$ cat src/rtl/issue_queue.sv
// Per-unit out-of-order issue queue: collapsing storage, tag wakeup,
// oldest-ready select with a registered one-cycle issue pulse.
module issue_queue #(
    parameter int DEPTH         = 8,
    parameter int PHY_WIDTH     = 6,
    parameter int ROB_WIDTH     = 5,
    parameter int PAYLOAD_WIDTH = 64,
    parameter int NUM_WAKE      = 3,
    parameter int COUNT_W       = $clog2(DEPTH + 1)
) (
    input  logic                          clk,
    input  logic                          rst,
    input  logic                          flush,
    input  logic                          dispatch_valid,
    output logic                          dispatch_ready,
    input  logic [ROB_WIDTH-1:0]          dispatch_rob_id,
    input  logic [PHY_WIDTH-1:0]          dispatch_rs1_phy,
    input  logic [PHY_WIDTH-1:0]          dispatch_rs2_phy,
    input  logic [PHY_WIDTH-1:0]          dispatch_rd_phy,
    input  logic                          dispatch_rs1_rdy,
    input  logic                          dispatch_rs2_rdy,
    input  logic [PAYLOAD_WIDTH-1:0]      dispatch_payload,
    input  logic [NUM_WAKE-1:0]           wake_valid,
    input  logic [NUM_WAKE*PHY_WIDTH-1:0] wake_tag,
    input  logic                          busy,
    output logic                          issue_valid,
    output logic [ROB_WIDTH-1:0]          issue_rob_id,
    output logic [PHY_WIDTH-1:0]          issue_rs1_phy,
    output logic [PHY_WIDTH-1:0]          issue_rs2_phy,
    output logic [PHY_WIDTH-1:0]          issue_rd_phy,
    output logic [PAYLOAD_WIDTH-1:0]      issue_payload,
    output logic [COUNT_W-1:0]            count
);

    localparam int IDX_W = $clog2(DEPTH);

    typedef struct packed {
        logic [ROB_WIDTH-1:0]     rob;
        logic [PHY_WIDTH-1:0]     rs1;
        logic [PHY_WIDTH-1:0]     rs2;
        logic [PHY_WIDTH-1:0]     rd;
        logic [PAYLOAD_WIDTH-1:0] payload;
        logic                     r1;
        logic                     r2;
    } entry_t;

    entry_t             q      [DEPTH];
    entry_t             q_next [DEPTH];
    logic [DEPTH-1:0]   rdy;
    logic [IDX_W-1:0]   sel;
    logic [IDX_W-1:0]   wr;
    logic               fire;
    logic               accept;
    logic [COUNT_W-1:0] count_next;
    entry_t             sel_e;

    function automatic logic hit(
        input logic [PHY_WIDTH-1:0]          tag,
        input logic [NUM_WAKE-1:0]           v,
        input logic [NUM_WAKE*PHY_WIDTH-1:0] t
    );
        hit = 1'b0;
        for (int p = 0; p < NUM_WAKE; p++) begin
            if (v[p] && t[p*PHY_WIDTH +: PHY_WIDTH] == tag) begin
                hit = 1'b1;
            end
        end
    endfunction

    assign dispatch_ready = (count < COUNT_W'(DEPTH));
    assign accept = dispatch_valid & dispatch_ready & ~flush;

    // Readiness uses registered bits only; wakeups land next cycle.
    always_comb begin
        rdy = '0;
        for (int i = 0; i < DEPTH; i++) begin
            rdy[i] = (COUNT_W'(i) < count) & q[i].r1 & q[i].r2;
        end
    end

    always_comb begin
        sel = '0;
        for (int i = DEPTH - 1; i >= 0; i--) begin
            if (rdy[i]) begin
                sel = IDX_W'(i);
            end
        end
    end

    assign fire  = ~busy & ~flush & (|rdy);
    assign sel_e = q[sel];
    assign wr    = IDX_W'(count - COUNT_W'(fire));

    always_comb begin
        entry_t e;
        entry_t d;
        for (int j = 0; j < DEPTH; j++) begin
            e = q[j];
            if (fire && IDX_W'(j) >= sel) begin
                e = q[(j < DEPTH - 1) ? j + 1 : j];
            end
            e.r1 = e.r1 | hit(e.rs1, wake_valid, wake_tag);
            e.r2 = e.r2 | hit(e.rs2, wake_valid, wake_tag);
            q_next[j] = e;
        end
        d.rob     = dispatch_rob_id;
        d.rs1     = dispatch_rs1_phy;
        d.rs2     = dispatch_rs2_phy;
        d.rd      = dispatch_rd_phy;
        d.payload = dispatch_payload;
        d.r1 = dispatch_rs1_rdy
             | hit(dispatch_rs1_phy, wake_valid, wake_tag);
        d.r2 = dispatch_rs2_rdy
             | hit(dispatch_rs2_phy, wake_valid, wake_tag);
        if (accept) begin
            q_next[wr] = d;
        end
    end

    always_comb begin
        count_next = count + COUNT_W'(accept) - COUNT_W'(fire);
        if (flush) begin
            count_next = '0;
        end
    end

    always_ff @(posedge clk or posedge rst) begin
        if (rst) begin
            count         <= '0;
            issue_valid   <= 1'b0;
            issue_rob_id  <= '0;
            issue_rs1_phy <= '0;
            issue_rs2_phy <= '0;
            issue_rd_phy  <= '0;
            issue_payload <= '0;
            for (int i = 0; i < DEPTH; i++) begin
                q[i] <= '0;
            end
        end else begin
            count       <= count_next;
            issue_valid <= fire;
            for (int i = 0; i < DEPTH; i++) begin
                q[i] <= q_next[i];
            end
            if (fire) begin
                issue_rob_id  <= sel_e.rob;
                issue_rs1_phy <= sel_e.rs1;
                issue_rs2_phy <= sel_e.rs2;
                issue_rd_phy  <= sel_e.rd;
                issue_payload <= sel_e.payload;
            end
        end
    end

endmodule
$ cat config.mk
export PLATFORM = asap7
export DESIGN_NAME = issue_queue
export DESIGN_NICKNAME = d
export VERILOG_FILES = /design/src/rtl/issue_queue.sv
export SDC_FILE = /design/constraint.sdc
export NUM_CORES = 2
export LEC_CHECK = 0
export BUFFER_PORTS_ARGS = -buffer_cell BUFx2_ASAP7_75t_R
export CAP_MARGIN = 40
export CELL_PAD_IN_SITES_DETAIL_PLACEMENT = 1
export CELL_PAD_IN_SITES_GLOBAL_PLACEMENT = 2
export CORE_MARGIN = 1
export CORE_UTILIZATION = 35
export CORNER = TC
export DETAILED_ROUTE_END_ITERATION = 8
export PLACE_DENSITY = 0.68
export SYNTH_ARGS = -nofsm -noshare
export SYNTH_HDL_FRONTEND = slang
export SYNTH_SLANG_ARGS = --single-unit
$ cat constraint.sdc
# times in ps, capacitances in fF
create_clock -name clk -period 6850 [get_ports clk]
set_input_delay 1027.5 -clock clk [delete_from_list [all_inputs] [get_ports clk]]
set_output_delay 1027.5 -clock clk [all_outputs]
set_load 0.5 [all_outputs]
# After elaboration in Yosys (flattened, before gate mapping)
# Cells that the tools add are included.
[totals]
out_inout_bits = 93
input_bits = 115
word_cells = 321
ff_bits = 804
[classes]
reduce_logical = 63
order_cmp = 19
n_addsub = 3
bitwise = 42
eq_ne = 54
n_mux = 77
[ops]
columns = ["cell", "n"]
rows = [
  ["$mux 89", 10],
  ["$bwmux 712", 1],
  ["$mux 712", 1],
  ["$eq 6x6->1", 54],
  ["$bmux 89 s3", 1],
  ["$demux 89 s3", 1],
  ["$logic_and 1x1->1", 62],
  ["$mux 1", 54],
  ["$mux 3", 8],
  ["$and 1x1->1", 20],
  ["$or 1x1->1", 18],
  ["$lt 3x4->1 const A", 4],
  ["$ge 3x3->1 const A", 3],
  ["$ge 4x4->1 const B", 2],
  ["$lt 1x4->1 const A", 2],
  ["$lt 2x4->1 const A", 2],
  ["$not 3->4", 2],
  ["$reduce_or 8->1", 1],
  ["$ge 1x3->1 const A", 2],
  ["$ge 2x3->1 const A", 2],
  ["$add 4x1->4", 1],
  ["$lt 4x1->1 const B", 1],
  ["$lt 4x4->1 const B", 1],
  ["$mux 4", 1],
  ["3 further kinds", 4],
]

# Longest topological paths before layout
[depth]
ltp_word = 22
mapped_depth = 15
ltp_nobuf = 11

# Worst setup path after synthesis
# No wires, ideal clock.
[synth_path]
path_type = "input to register"
start = "input flush"
end = "register q[89] in the netlist's numbering"
required_time_ps = 6822.6
t_arrival_ps = 1371.2
n_path_buf = 3
path_stages = 12
setup_time_ps = 27.4
setup_slack_ps = 5451.5
cell_sequence = "OR2x2 -> BUFx2 -> AO21x1 -> BUFx3 -> AO22x2 -> NAND2x1 -> BUFx3 -> AO21x1 -> XNOR2x2 -> OR5x1 -> OA21x2 -> AOI22x1"
[synth_rtl]
columns = ["item", "line_no", "rtl"]
rows = [
  ["from (decl)", "13", "input logic flush,"],
  ["to (signal, indexed assignment)", "143", "q[i] <= q_next[i];"],
  ["to (decl)", "47", "entry_t q [DEPTH];"],
]

==> results_dict.tcl <==
set metrics [dict create \
    synth-seq-cells 804 \
    skew_ps 12.4 \
    topRoutingLayerUsed "M5" \
    max-cap-violations 0 \
    min-delay-start "issue_rs2_phy[2]$_DFFE_PP0P_" \
    antenna_cells 0 \
    clk_path_buf_depth 3 \
    place_congestion 0.559 \
    crit_cells 11 \
    arrival_ps 1801 \
    min_path_cells 1 \
    max-vdd-ir-drop_mv 0.718 \
    io_pins 208 \
    routed-via-count 61790 \
    synthArstFlopShare_pct 100 \
    r2r-end "q[535]$_DFF_PP0_" \
    vias_per_cell 9.03 \
    die_width_um 48.7 \
    placed_cells 6740 \
    maxSlewHeadroom_pct -8.42 \
    period_needed_ps 1731 \
    cp_data_required_time_ps 6920 \
    layout-drive-gt1-share_pct 28.4 \
    tns_ps 0 \
    track_usage_pct 12.8 \
    insertion_delay_ps 98 \
    violations "slew limit" \
    crit_family "simple AND/OR/NAND/NOR gates" \
    first_global_vias 54567 \
    finalHoldViolations 0 \
    nNetsFinal 6490 \
    critical_path_buf_inv_count 3 \
    wl_um 26300 \
    routed-wl-m4_um 2270 \
    fin_cells 6843 \
    portBuffers 207 \
    critical_path.max_stage_delay_ps 116 \
    crit_slowest_cell "AND2x2" \
    ys_top_cells_by_count "AO21x1, DFFASRHQNx1, OA211x2" \
    cp-end-kind "flip-flop" \
    post-cts-setup-buffers 0 \
    cp_cell_sequence "BUFx2, OR2x2, AO21x2, AND2x2, INVx4, AND3x1, OA21x2, AND2x2, BUFx3, OR5x1, OA21x2" \
    critPathLaunch "flush" \
    synthCells 5777 \
    drtIter0Drc 1545 \
    cts-root-buf "BUFx16f" \
    postCtsHoldBufs 0 \
    rsz0062_at_grt "no" \
    ys.flop_type "DFFASRHQNx1" \
    hpwl_um 14100 \
    clock_sinks 804 \
    grt_pass1_wl_um 36700 \
    worstSetupPathType "in2reg" \
    synth_top_area_cell "DFFASRHQNx1" \
    endpoint "q[535]$_DFF_PP0_" \
    routedWlPerCell_um 3.84 \
    fp.coreArea_um2 2170 \
    yosysSeqAreaShare_pct 39.9 \
    setup_viol 0 \
    grt_overflow_total 0 \
    synthToLayoutAreaGrowth_pct 8.52 \
    path_clk_slew_ps 16 \
    die_h_um 48.7 \
    dieArea_um2 2380 \
    yosysWarningCount 1 \
    drtAntennaViolNets 0 \
    drc 0 \
    cp-start-kind "primary input" \
    syn_area_per_cell_um2 0.132 \
    powerDensity_nw_per_um2 1140 \
    min_period_over_period_pct 25.3 \
    m3RoutedLength_um 12600 \
    r2r-start "count[1]$_DFF_PP0_" \
    whs_ps 55.9 \
    yosysUniqueCellTypes 42 \
    cts_tree "done" \
    drtPass1Iterations 4 \
    synth_area_leaders "DFFASRHQNx1, AO21x1, OA211x2, NAND2x1, BUFx2" \
    cts_buffers 50 \
    synth.most_common_cell "AO21x1" \
    wl_m2_um 11000 \
    status "finished, violations left" \
    cts_resized 0 \
    worstMarginPinSlew_ps 347 \
    initial_core_util_pct 35.2 \
    r2r_slack_ps 5862 \
    placementRows 172 \
    synthesis.area_um2 765 \
    cts_max_level 2 \
    leakagePower_nw 619 \
    crit_fanout 46 \
    grt_max_degree 201 \
    r2r_cells 11 \
    hold_class "reg2reg" \
    fmax_ghz 0.578 \
    drv_slew 47 \
    yosysTopAreaCellShare_pct 39.9 \
]
[sequential cells by signal, indices dropped and copies added (netlist names)]
register and flops:
count 4, issue_payload 64, issue_rd_phy 6, issue_rob_id 5, issue_rs1_phy 6, issue_rs2_phy 6
issue_valid 1, q 712
[how the worst min path moves through the flow]
| stage | to | slack, ps |
|---|---|---|
| floorplan | issue_payload[0]$_DFFE_PP0P_ | 55 |
| global placement | issue_payload[19]$_DFFE_PP0P_ | 57 |
| detailed placement | issue_payload[57]$_DFFE_PP0P_ | 57 |
| CTS | issue_payload[57]$_DFFE_PP0P_ | 57 |
| global route | issue_payload[38]$_DFFE_PP0P_ | 57 |
| finish | issue_rs2_phy[2]$_DFFE_PP0P_ | 56 |
[worst register-to-register path: cells and delay by family, from the launching register on]
family | cells | stage delay (ps)
compound gates | 4 | 263
simple gates | 5 | 398
buf+inv | 2 | 192
flops | 1 | 120
[report_power, final]
group / switching (W) / internal [W] / leakage (nW)
clock network: 0.0000560 / 0.0000865 / 43.6
registers: 0.0000488 / 0.000228 / 154
logic: 0.000259 / 0.000265 / 421
total: 0.000364 / 0.000580 / 619
[metrics by stage]
stage	utilization (%)	worst slack [ps]	cell area, um^2	total power (W)
5_1_grt	38.2	5118	830	0.000975
3_3_place_gp	36.7	5041	795	0.000788
3_5_place_dp	36.7	5035	797	0.000795
6_report	38.2	5119	830	0.000944
2_1_floorplan	-	3567	800	0.000726
4_1_cts	38.0	5141	825	0.000936
[cell families (layout without fill, tap and decap cells)]
group	Yosys count	count (layout)	share of synthesized area [%]
AOI/OAI and AO/OA	2050	2050	27.2
xor gates and xnor gates	316	316	6.63
adders and majority gates	1	1	0.0267
buffers and inverters	1046	878	8.17
DFF	804	804	39.9
other	1	804	0.00572
and+or+nand+nor	1559	1559	18.1
[metal layers]
layer	up-vias	track usage [%]
M5	0	1.47
M6	0	0
M3	3795	25.8
M1	20359	-
M4	268	2.50
M7	-	0
M2	37368	32.5
[area by class of cell]
cell class / count / area, um^2
clock inverters: 10 / 1.28
fillers: 12959 / 1340
repair buffers: 302 / 30.7
inverters: 486 / 21.3
well taps: 431 / 12.6
multi-input cells: 3926 / 397
tie cells: 804 / 35.2
flip-flops and latches: 804 / 305
clock buffers: 80 / 26.6
[cell usage in the layout (no fill, tap or decap), drive strengths merged, types with 105 or more instances in the layout]
cell       count
OR2          105
DFFASRHQN    804
OA211        704
OA21         107
BUF          382
XNOR2        204
NAND2        490
OR3          183
XOR2         112
AND3         414
TIEHI        804
INV          495
AND2         188
AO21        1066
(Power assumes the default switching activity.)
